File: src/rtl/alu_control_sequencer.sv
// Multi-cycle control sequencer for the 10-bit datapath: latches an instruction
// on Exec and walks T0..T3, generating bus, register-file and ALU strobes.
module alu_control_sequencer (
    input  logic       CLKb,
    input  logic       CLRb,
    input  logic       Exec,
    input  logic [9:0] INSTR,
    output logic       IRin,
    output logic [9:0] IR,
    output logic       Extern,
    output logic [3:0] Rout,
    output logic [3:0] Rin,
    output logic       Ain,
    output logic [3:0] FN,
    output logic       Gin,
    output logic       Gout,
    output logic       Done,
    output logic       Busy,
    output logic [1:0] Tstep
);

    typedef enum logic [1:0] {T0 = 2'd0, T1 = 2'd1, T2 = 2'd2, T3 = 2'd3} step_t;

    localparam logic [3:0] OP_LD  = 4'b0000;
    localparam logic [3:0] OP_MOV = 4'b0001;
    localparam logic [3:0] OP_ADD = 4'b0010;
    localparam logic [3:0] OP_SUB = 4'b0011;
    localparam logic [3:0] OP_INV = 4'b0100;
    localparam logic [3:0] OP_NEG = 4'b0101;
    localparam logic [3:0] OP_AND = 4'b0110;
    localparam logic [3:0] OP_OR  = 4'b0111;
    localparam logic [3:0] OP_XOR = 4'b1000;

    step_t      state, state_nxt;
    logic       armed;
    logic [3:0] op;
    logic [3:0] rx_oh, ry_oh;

    assign op    = IR[9:6];
    assign rx_oh = 4'b0001 << IR[5:4];
    assign ry_oh = 4'b0001 << IR[3:2];
    assign Busy  = (state != T0);
    assign Tstep = state;

    // All state moves on the falling clock edge.
    // NOTE: sequential state uses non-blocking assignments so every register
    // samples pre-edge values regardless of statement order.
    always_ff @(negedge CLKb or negedge CLRb) begin
        if (!CLRb) begin
            state <= T0;
            IR    <= '0;
            armed <= 1'b1;
        end else begin
            state <= state_nxt;
            if (IRin) begin
                IR    <= INSTR;
                armed <= 1'b0;
            end else if (!Exec) begin
                armed <= 1'b1;
            end
        end
    end

    always_comb begin
        // NOTE: every output gets a default first, so no path through the case
        // statement can leave a signal unassigned and infer a latch.
        state_nxt = state;
        IRin      = 1'b0;
        Extern    = 1'b0;
        Rout      = 4'b0000;
        Rin       = 4'b0000;
        Ain       = 1'b0;
        FN        = 4'b0000;
        Gin       = 1'b0;
        Gout      = 1'b0;
        Done      = 1'b0;

        unique case (state)
            T0: begin
                // CLRb gate keeps IRin low during reset even with Exec held high.
                IRin = Exec & armed & CLRb;
                if (IRin) state_nxt = T1;
            end
            T1: begin
                case (op)
                    OP_LD: begin
                        Extern    = 1'b1;
                        Rin       = rx_oh;
                        Done      = 1'b1;
                        state_nxt = T0;
                    end
                    OP_MOV: begin
                        Rout      = ry_oh;
                        Rin       = rx_oh;
                        Done      = 1'b1;
                        state_nxt = T0;
                    end
                    OP_ADD, OP_SUB, OP_INV, OP_NEG, OP_AND, OP_OR, OP_XOR: begin
                        Rout      = rx_oh;
                        Ain       = 1'b1;
                        state_nxt = T2;
                    end
                    default: begin
                        Done      = 1'b1;
                        state_nxt = T0;
                    end
                endcase
            end
            T2: begin
                FN  = op;
                Gin = 1'b1;
                // Unary ops take their only operand from A; the bus stays idle.
                if (op != OP_INV && op != OP_NEG) Rout = ry_oh;
                state_nxt = T3;
            end
            T3: begin
                FN        = op;
                Gout      = 1'b1;
                Rin       = rx_oh;
                Done      = 1'b1;
                state_nxt = T0;
            end
            default: state_nxt = T0;
        endcase
    end

endmodule

File: config.mk
export PLATFORM = ihp-sg13g2
export DESIGN_NAME = alu_control_sequencer
export DESIGN_NICKNAME = d
export VERILOG_FILES = /design/src/rtl/alu_control_sequencer.sv
export SDC_FILE = /design/constraint.sdc
export NUM_CORES = 1
export LEC_CHECK = 0
export BUFFER_PORTS_ARGS = -buffer_cell sg13g2_buf_2
export CORE_AREA = 35 35 98 101
export CTS_CLUSTER_SIZE = 5
export DETAILED_ROUTE_END_ITERATION = 16
export DIE_AREA = 0 0 133 136
export GPL_ROUTABILITY_DRIVEN = 1
export HOLD_SLACK_MARGIN = 0.08
export PLACE_DENSITY = 0.69
export SETUP_SLACK_MARGIN = 0.05
export SLEW_MARGIN = 40
export SYNTH_ARGS = -nofsm -noshare
export SYNTH_HDL_FRONTEND = slang
export SYNTH_SLANG_ARGS = --single-unit
File: constraint.sdc
create_clock -name CLKb -period 1.1 [get_ports CLKb]
set_input_delay 0 -clock CLKb [delete_from_list [all_inputs] [get_ports CLKb]]
set_output_delay 0 -clock CLKb [all_outputs]
set_load 0.005 [all_outputs]
Yosys cells after proc, flatten, opt, wreduce, memory -nomap -nowiden
Index checks and enable logic that the tools add are counted.

Eq/ne operators: 15. Mux-type cells: 20. Bitwise logic cells: 2. Shifts and indexed selects: 2. Reductions and logical operators: 7.

Operator list (number): $pmux 4 s2 (3); $eq 4x3->1 const B (4); $mux 4 (3); $mux 1 (10); $eq 4x2->1 const B (2); $ne 4x3->1 const B (2); $pmux 2 s4 (1); $shl 1x2->4 const A (2); $reduce_or 7->1 (1); $eq 2x2->1 const B (2); $eq 4x1->1 const B (1); $eq 4x4->1 const B (1); $logic_not 4->1 (1); $mux 2 (2); $reduce_or 2->1 (2); $and 1x1->1 (2); $eq 2x1->1 const B (1); $logic_not 2->1 (1); $ne 2x1->1 const B (1); $ne 2x2->1 const B (1); $pmux 1 s2 (1); $reduce_bool 2->1 (1); $logic_and 1x1->1 (1).

Flip-flop bits (word level): 13. Output and inout bits: 31. Word-level logic and storage cells: 49.

Logic depth before layout (Yosys ltp)
Gate-level depths: netlist (run 1).

Depth in word-level cells: 4. Depth in mapped cells: 5. Mapped depth without buffers: 4.

==> out/qor.txt, run 1 <==
wire per inst: 28.7 um
run status: complete, but fails checks
final cell count without fillers: 188
ranking of synthesized cells by area: dfrbpq_1 (49%), mux2_1 (12%), mux2_2 (4.6%)
worst hold path class: primary input to primary output
Max stage delay on crit path: 210 ps
critical path class: flip-flop to primary output
final instance area: 2770 um2
commonest non-fill, non-tap cell in the layout: buf_2
DR vias: 944
die height: 136 um
Synth cell types: 24
Post-DRT Antenna Nets: 0
Worst-Margin Slew: 246 ps
most frequent cells in the layout: buf_2 (41), buf_1 (35), buf_8 (23)
Starting DRT DRC Count: 48
synth-to-layout area growth: 112%
layout cell share with drive strength beyond 1: 0.527
Clk pwr share: 0.071
# DRC: 0
die width: 133 um
fin. max-slew vios: 0
Row Count: 16
GRT Total Usage: 0.0375
mapped cell area: 1310 um2
Pwr Total: 3.58 mW
Post-Syn Nets: 86
leading area contributor after synthesis: dfrbpq_1
Yosys top cell area share: 0.486
initial antenna violation count: 0
Max-cap violations: 0
Critical Path Slowest Stage Cell: dfrbpq_2
failing checks: negative setup slack
DP HPWL: 3820 um
Starting Density: 0.344
sequential element share of the synthesized area: 0.486
io pins: 44
global route overflow: 0
top sig layer: Metal4
CP cell instances: buf_2 -> nor2b_2 -> mux2_1 -> nand2b_2 -> o21ai_1 -> buf_2
Comb power frac: 0.600
flops & latches, synth: 13
cts bufs inserted: 3
Metal4 wire length: 179 um
nets: 202
internal power: 2.47 mW
vias in the first global route: 937
Worst EP arrival: 1560 ps
Sink Count: 13
Clock Tree Buf Depth: 2
CTS Root Cell: buf_2
CP most frequent cell: buf_2
Post-DP Area: 1930 um2
Gate Count Post-Synth: 73
Flop pwr share: 0.329
worst IR drop on VDD: 11200 uV
largest net degree at the start of global routing: 8
Syn Area/Cell: 17.9 um2
fin util: 0.729
DR WL Metal3: 2090 um
die area: 18100 um2
fillcell total: 156
tap cell count: 0
Clock Latency Late Sink: 220 ps
setup TNS: -6890 ps
Critical Path Start Type: flip-flop
Cell Count Post-Placement: 145
global-route wire length before repair: 7200 um
Rel. slew slack: 0.902
First-pass DRT Iterations: 4
Final Hold Viols: 0
Hold Buf Count CTS: 0
WP buf/inv: 2
leakage power: 101 nW
PwrDens: 1290 nW/um2
antenna cell count: 0
core area: 3800 um2
CTS tree: built
clk slew on worst S/H paths: 40 ps
IO buf count: 43
setup ws final: -457 ps
Critical Path RT: 1100 ps
max-fanout violation count: 0
clock skew: 16.6 ps
switch share: 0.310
GP Congestion: 0.521
RSZ-0062 raised after global routing: true
dominant delay contributor by cell family on the critical path: flip-flops
CP max FO: 4
Metal2 wire length: 3140 um
Routed WL: 5400 um
Via-to-Cell Ratio: 5.02
Crit. End Element: primary output
final setup fails: 37
depth of the CTS H-tree: 1
NetSw: 1.11 mW
Syn. warnings: 1
==> kinds of logic (layout without fill, tap and decap cells) <==
kind of cell	after synthesis	count (layout)	share of synthesized area
AO/OA/AOI/OAI	9	9	0.0651
multiplexers	12	12	0.170
buffers and inverters	9	124	0.0568
flip-flops	13	13	0.486
AND/OR/NAND/NOR	30	30	0.222
==> layer usage <==
layer   vias up  GRT usage
Metal3       23     0.0563
Metal4        0          0
Metal5        -          0
Metal1      492          -
Metal2      429     0.0989
==> registers in the layout, summed over array words and instances, names as in the netlist <==
name / count
armed: 1
IR: 10
Tstep: 2
==> power by group through the flow <==
stage               registers, mW  clock network, mW  logic, mW
detailed placement           1.12             0.0542       1.24
floorplan                    1.12             0.0542      0.536
global placement             1.10             0.0542       1.20
CTS                          1.13              0.248       1.77
global route                 1.19              0.286       2.28
finish                       1.18              0.254       2.15
==> worst reg2reg max path, stage by stage, from the launching register on <==
cell      delay (ps)
dfrbpq_2         210
buf_8             80
inv_2             30
nand2_2           60
nor2_2           100
buf_1             90
buf_2             80
buf_1             70
mux2_2           170
==> path summary, 6_finish.rpt <==
kind / slack (ps) / from / cells after the start / end
worst max-delay path: -460 / Tstep[0] / 6 / Rout[2]
worst min-delay path: 310 / Exec / 5 / IRin
worst max register to register: 80 / Tstep[0] / 8 / IR[6]
worst min register to register: 320 / IR[0] / 1 / IR[0]
max in group asynchronous: 110 / CLRb / 3 / IR[4]
min in group asynchronous: 720 / CLRb / 2 / IR[8]
==> timing repair <==
| action | 4_1_cts | 5_1_grt |
|---|---|---|
| pin swaps | 8 | 7 |
| resized for setup | 38 | 28 |
| endpoints found under the setup margin | 31 | 42 |
| setup buffers | 30 | 9 |
==> cell type report <==
class,instances,area (um2),area share
timing repair buffer,100,1320,0.477
clock inverter,14,76.2,0.0275
multi-input combinational,51,637,0.230
inverter,7,54.4,0.0196
clock buffer,3,27.2,0.00981
sequential,13,657,0.237
==> cell usage after synthesis, drive strengths merged <==
master,n
nor2b,3
nor3,4
and3,1
nand2b,3
buf,1
and2,2
inv,8
nand3b,1
o21ai,5
dfrbpq,13
mux2,12
nand4,4
a21o,1
nand2,2
a21oi,3
or2,3
nor2,7
==> metrics by stage <==
| stage | setup WS (ps) | hold slack [ps] |
|---|---|---|
| after global routing | -543 | 334 |
| after CTS | -408 | 317 |
| after global placement | -166 | 308 |
| after detailed placement | -199 | 321 |
| final | -457 | 311 |
| after floorplan | -109 | 189 |
Note: power is estimated with default switching activity, not from simulation.
==> run 2: changes to the inputs <==
==> constraint.sdc (replaced) <==
create_clock -name CLKb -period 1.1 [get_ports CLKb]
set_input_delay 0 -clock CLKb [delete_from_list [all_inputs] [get_ports CLKb]]
set_output_delay 0 -clock CLKb [all_outputs]
set_load 0.1 [all_outputs]
==> out/qor.txt, run 2 <==
Hold Buf Count CTS: 0
ys flop type: dfrbpq_1
cts bufs inserted: 3
Sink Count: 13
IO buf count: 43
DP Worst Slack: -348 ps
Yosys top cell area share: 0.486
commonest cells in the netlist: dfrbpq_1 (13), mux2_1 (9), inv_1 (6), nor2_1 (6), o21ai_1 (5)
Row Count: 16
CTS Root Cell: buf_2
Gate Count Post-Synth: 73
Syn. warnings: 1
DP HPWL: 4570 um
run status: did not finish
Clock Tree Buf Depth: 2
Starting Density: 0.344
depth of the CTS H-tree: 1
Tool Error: [ERROR DPL-0038] Utilization greater than 100%, impossible to legalize
count leader, synth: dfrbpq_1
io pins: 44
Fail Step: global routing (5_1_grt)
sequential element share of the synthesized area: 0.486
GP Congestion: 0.554
largest net degree at the start of global routing: 9
leading area contributor after synthesis: dfrbpq_1
die width: 133 um
Worst Endpoint after GRT Repair: Rout[0]
flops & latches, synth: 13
kind of the worst endpoint: output port
Post-Syn Nets: 86
Syn Area/Cell: 17.9 um2
die height: 136 um
ranking of synthesized cells by area: dfrbpq_1 (49%), mux2_1 (12%), mux2_2 (4.6%)
mapped cell area: 1310 um2
Synth cell types: 24
[run 2: metrics by stage]
step | TNS [ps] | utilization | instances | hold slack [ps] | cell area, um2
CTS | -9380 | 0.953 | 187 | 362 | 3630
detailed placement | -6450 | 0.792 | 161 | 321 | 3010
global placement | -5590 | 0.792 | 161 | 308 | 3010
floorplan | -12860 | - | 73 | 223 | 1380
[run 2: logic make-up after synthesis]
| kind of cell | after synthesis | synth area share |
|---|---|---|
| and+or+nand+nor | 30 | 0.222 |
| buffers and inverters | 9 | 0.0568 |
| AOI/OAI and AO/OA | 9 | 0.0651 |
| DFF | 13 | 0.486 |
| muxes | 12 | 0.170 |
[run 2: what timing repair did]
action	4_1_cts
pin swaps	16
resized for setup	53
setup buffers	11
setup endpoints to repair	32
gates cloned	0
==> run 3: changes to the inputs <==
- CORE_AREA: 35 35 98 101 -> 35 35 126 129
- CTS_CLUSTER_SIZE: 5 -> unset
- DIE_AREA: 0 0 133 136 -> 0 0 161 164
- HOLD_SLACK_MARGIN: 0.08 -> unset
- PLACE_DENSITY: 0.69 -> unset
- PLACE_DENSITY_LB_ADDON: unset -> 0.15
- SETUP_SLACK_MARGIN: 0.05 -> unset
==> out/qor.txt, run 3 (synthesis results as in run 1) <==
largest net degree at the start of global routing: 9
die area: 26400 um2
PwrDens: 1670 nW/um2
Sink Count: 13
max reg flops: 10
Via-to-Cell Ratio: 4.59
clk slew on worst S/H paths: 30 ps
hold path cells: 1
Max-cap violations: 0
Worst R2R Setup Slack: -20 ps
final setup fails: 38
CP cell instances: or2_1 -> mux2_1 -> nand2b_2 -> o21ai_1 -> buf_16
GR Layer Usage Metal2: 0.0609
DP HPWL: 4070 um
Starting DRT DRC Count: 26
Metal3 Use GR: 0.0394
Cell Count Post-Placement: 155
DR vias: 844
fillcell total: 490
global route overflow: 0
Metal4 usage: 0
global-route wire length before repair: 6910 um
core area: 8230 um2
Min-Delay Startpoint: armed
io pins: 44
CP max FO: 4
Final Hold Viols: 0
Max stage delay on crit path: 230 ps
GRT Total Usage: 0.0245
most frequent cells in the layout: buf_1 (32), buf_16 (30), inv_1 (19)
Post-DRT Antenna Nets: 0
Critical Path Start Type: flip-flop
max-fanout violation count: 0
failing checks: negative setup slack
worst hold path class: flip-flop to flip-flop
CTS tree: built
cts bufs inserted: 3
Worst-Margin Slew: 244 ps
R2R Path End: Tstep[0]
Clock Tree Buf Depth: 2
fin. max-slew vios: 0
Critical Path RT: 1100 ps
# DRC: 0
GR peak layer: Metal2
initial antenna violation count: 0
leakage power: 342 nW
Crit. End Element: primary output
clock skew: 9.40 ps
wire per inst: 27.0 um
IO buf count: 43
nets: 198
Worst EP arrival: 1640 ps
final cell count without fillers: 184
Critical Path Slowest Stage Cell: o21ai_1
reg2reg path depth: 11
RSZ-0062 raised after global routing: true
tap cell count: 0
Hold Path Sink: armed
Starting Density: 0.159
Routed WL: 4970 um
antenna cell count: 0
die width: 161 um
run status: complete, but fails checks
die height: 164 um
Pwr Total: 6.11 mW
setup ws final: -543 ps
critical path class: flip-flop to primary output
commonest non-fill, non-tap cell in the layout: buf_1
Clock Latency Late Sink: 180 ps
First-pass DRT Iterations: 4
CTS Root Cell: buf_4
vias in the first global route: 886
Row Count: 24
Rel. slew slack: 0.903
GP Congestion: 0.507
Most flops, register: IR
synth-to-layout area growth: 179%
FF-to-FF Start: armed
Hold Buf Count CTS: 0
fin util: 0.445
depth of the CTS H-tree: 1
layout cell share with drive strength beyond 1: 0.549
worst IR drop on VDD: 13000 uV
[run 3: metal layers]
layer | wire length (um) | share of wire
Metal5 | 0 | 0
Metal3 | 2040 | 0.41
Metal2 | 2910 | 0.59
Metal4 | 18 | 0.0036
[run 3: per-stage QoR]
stage / hold WS (ps) / setup WS, ps / TNS (ps) / instance area, um2
floorplan: 223 / -1290 / -12860 / 1380
global placement: 298 / -334 / -6830 / 2920
detailed placement: 302 / -336 / -7110 / 2920
CTS: 309 / -528 / -8210 / 3450
global route: 319 / -617 / -10260 / 3660
finish: 309 / -543 / -8100 / 3660
[run 3: critical path, delay by kind of cell, from the launching register on]
family                 cells  cell delay (ps)
AOI/OAI and AO/OA          1              230
and+or+nand+nor            2              200
DFF                        1              180
buffers and inverters      1              160
muxes                      1              140
[run 3: what timing repair did]
item | 4_1_cts | 5_1_grt
gates resized for setup | 44 | 18
pin swaps | 9 | 4
endpoints found under the setup margin | 36 | 40
endpoints found under the hold margin | 0 | 0
setup buffers | 4 | 14
[run 3: how the worst max path moves through the flow]
stage / from / endpoint / slack (ps) / cells after the start
floorplan: Tstep[1] / Rout[0] / -1290 / 4
global placement: IR[7] / Rin[2] / -330 / 7
detailed placement: IR[9] / Rin[1] / -340 / 7
CTS: IR[9] / Rout[3] / -530 / 5
global route: IR[7] / Rout[1] / -620 / 5
finish: IR[7] / Rout[1] / -540 / 5
[run 3: area by class of cell]
type                       count  area [um2]  share of cell area
inverter                       7        52.6              0.0144
sequential                    13         655               0.179
clock inverter                14        76.2              0.0208
clock buffer                   3        43.5              0.0119
timing repair buffer          96        2170               0.594
multi-input combinational     51         659               0.180
[run 3: power breakdown]
part           switching, mW  internal, mW  total, mW
logic                   2.27          2.39       4.67
registers              0.157         0.989       1.15
clock network          0.157         0.140      0.297
==> run 4: changes to the inputs <==
- CTS_CLUSTER_SIZE: unset -> 8
- MAX_ROUTING_LAYER: unset -> Metal4
==> out/qor.txt, run 4 (synthesis results as in run 1) <==
# DRC: 0
global-route wire length before repair: 6910 um
IO buf count: 43
Row Count: 24
Critical Path Start Type: flip-flop
final setup fails: 39
Most flops, register: IR
Metal4 wire length: 0 um
worst IR drop on VDD: 16800 uV
Sink Count: 13
die height: 164 um
global route overflow: 0
die area: 26400 um2
DP HPWL: 4070 um
clock skew: 8.39 ps
most frequent cells in the layout: buf_1 (32), buf_16 (30), inv_1 (19)
Pwr Total: 6.11 mW
Hold Buf Count CTS: 0
nets: 198
cts bufs inserted: 3
vias in the first global route: 892
synth-to-layout area growth: 179%
final instance area: 3660 um2
Worst R2R Setup Slack: -20 ps
CP max FO: 4
Starting Density: 0.159
Comb power frac: 0.763
tap cell count: 0
GP Congestion: 0.626
Post-DP Area: 2920 um2
Clk pwr share: 0.049
Max-cap violations: 0
Final Hold Viols: 0
core area: 8230 um2
NetSw: 2.59 mW
antenna cell count: 0
critical path class: flip-flop to primary output
Rel. slew slack: 0.910
Critical Path RT: 1100 ps
Clock Latency Late Sink: 180 ps
max reg flops: 10
wire per inst: 26.8 um
io pins: 44
CTS tree: built
CTS Root Cell: buf_4
RSZ-0062 raised after global routing: true
Via-to-Cell Ratio: 4.54
die width: 161 um
failing checks: negative setup slack
clk slew on worst S/H paths: 30 ps
internal power: 3.52 mW
depth of the CTS H-tree: 1
commonest non-fill, non-tap cell in the layout: buf_1
GRT Total Usage: 0.0340
run status: complete, but fails checks
largest net degree at the start of global routing: 9
Starting DRT DRC Count: 26
initial antenna violation count: 0
layout cell share with drive strength beyond 1: 0.549
DR vias: 835
setup ws final: -526 ps
Worst EP arrival: 1630 ps
leakage power: 342 nW
Clock Tree Buf Depth: 2
Crit. End Element: primary output
Flop pwr share: 0.188
First-pass DRT Iterations: 4
Post-DRT Antenna Nets: 0
DR WL Metal3: 2030 um
Worst-Margin Slew: 225 ps
worst hold path class: flip-flop to flip-flop
max-fanout violation count: 0
Metal2 wire length: 2910 um
Routed WL: 4940 um
fin. max-slew vios: 0
switch share: 0.423
PwrDens: 1670 nW/um2
-- run 4: cell counts in the layout (fill, tap and decap cells not counted) --
Identical to the previous run, type by type.
-- run 4: metrics by stage --
step	TNS (ps)	std cells	util	worst slack (ps)	hold slack [ps]
3_3_place_gp	-6830	155	0.354	-334	298
5_1_grt	-10150	184	0.445	-612	319
6_report	-8120	184	0.445	-526	310
3_5_place_dp	-7110	155	0.354	-336	302
4_1_cts	-8210	174	0.420	-528	309
2_1_floorplan	-12860	73	-	-1290	223
-- run 4: layer usage --
metal | share of wire | global-route usage
Metal2 | 0.59 | 0.0611
Metal3 | 0.41 | 0.0392
Metal4 | 0 | 0
Metal5 | 0 | -
-- run 4: repair_timing --
action / CTS / global route
setup buffers: 4 / 13
gates resized for setup: 44 / 16
setup endpoints to repair: 36 / 40
pin swaps: 9 / 4
-- run 4: worst paths after layout --
kind	start	to	cells past startpoint
setup / recovery	IR[7]	Rout[3]	5
hold / removal	armed	armed	1
setup reg to reg	armed	Tstep[0]	11
hold reg to reg	armed	armed	1
max in group asynchronous	CLRb	IR[5]	3
min in group asynchronous	CLRb	Tstep[1]	2
-- run 4: final cells by class --
class                           instances  area (um2)
Fill cell                             490        4570
Inverter                                7        52.6
Sequential cell                        13         655
Clock inverter                         14        76.2
Timing Repair Buffer                   96        2170
Multi-Input combinational cell         51         659
Clock buffer                            3        43.5
-- run 4: power groups by stage --
stage	Sequential [mW]	Combinational, mW	Clock, mW
finish	1.15	4.66	0.297
global route	1.18	4.84	0.337
global placement	1.11	3.85	0.0543
floorplan	1.87	1.26	0.0543
detailed placement	1.12	3.86	0.0543
CTS	1.16	4.52	0.301
-- run 4: critical path, cell delays in order, from the launching register on --
cell and delay [ps]:
dfrbpq_2 180, or2_1 120, mux2_1 150, nand2b_2 80, o21ai_1 220, buf_16 150
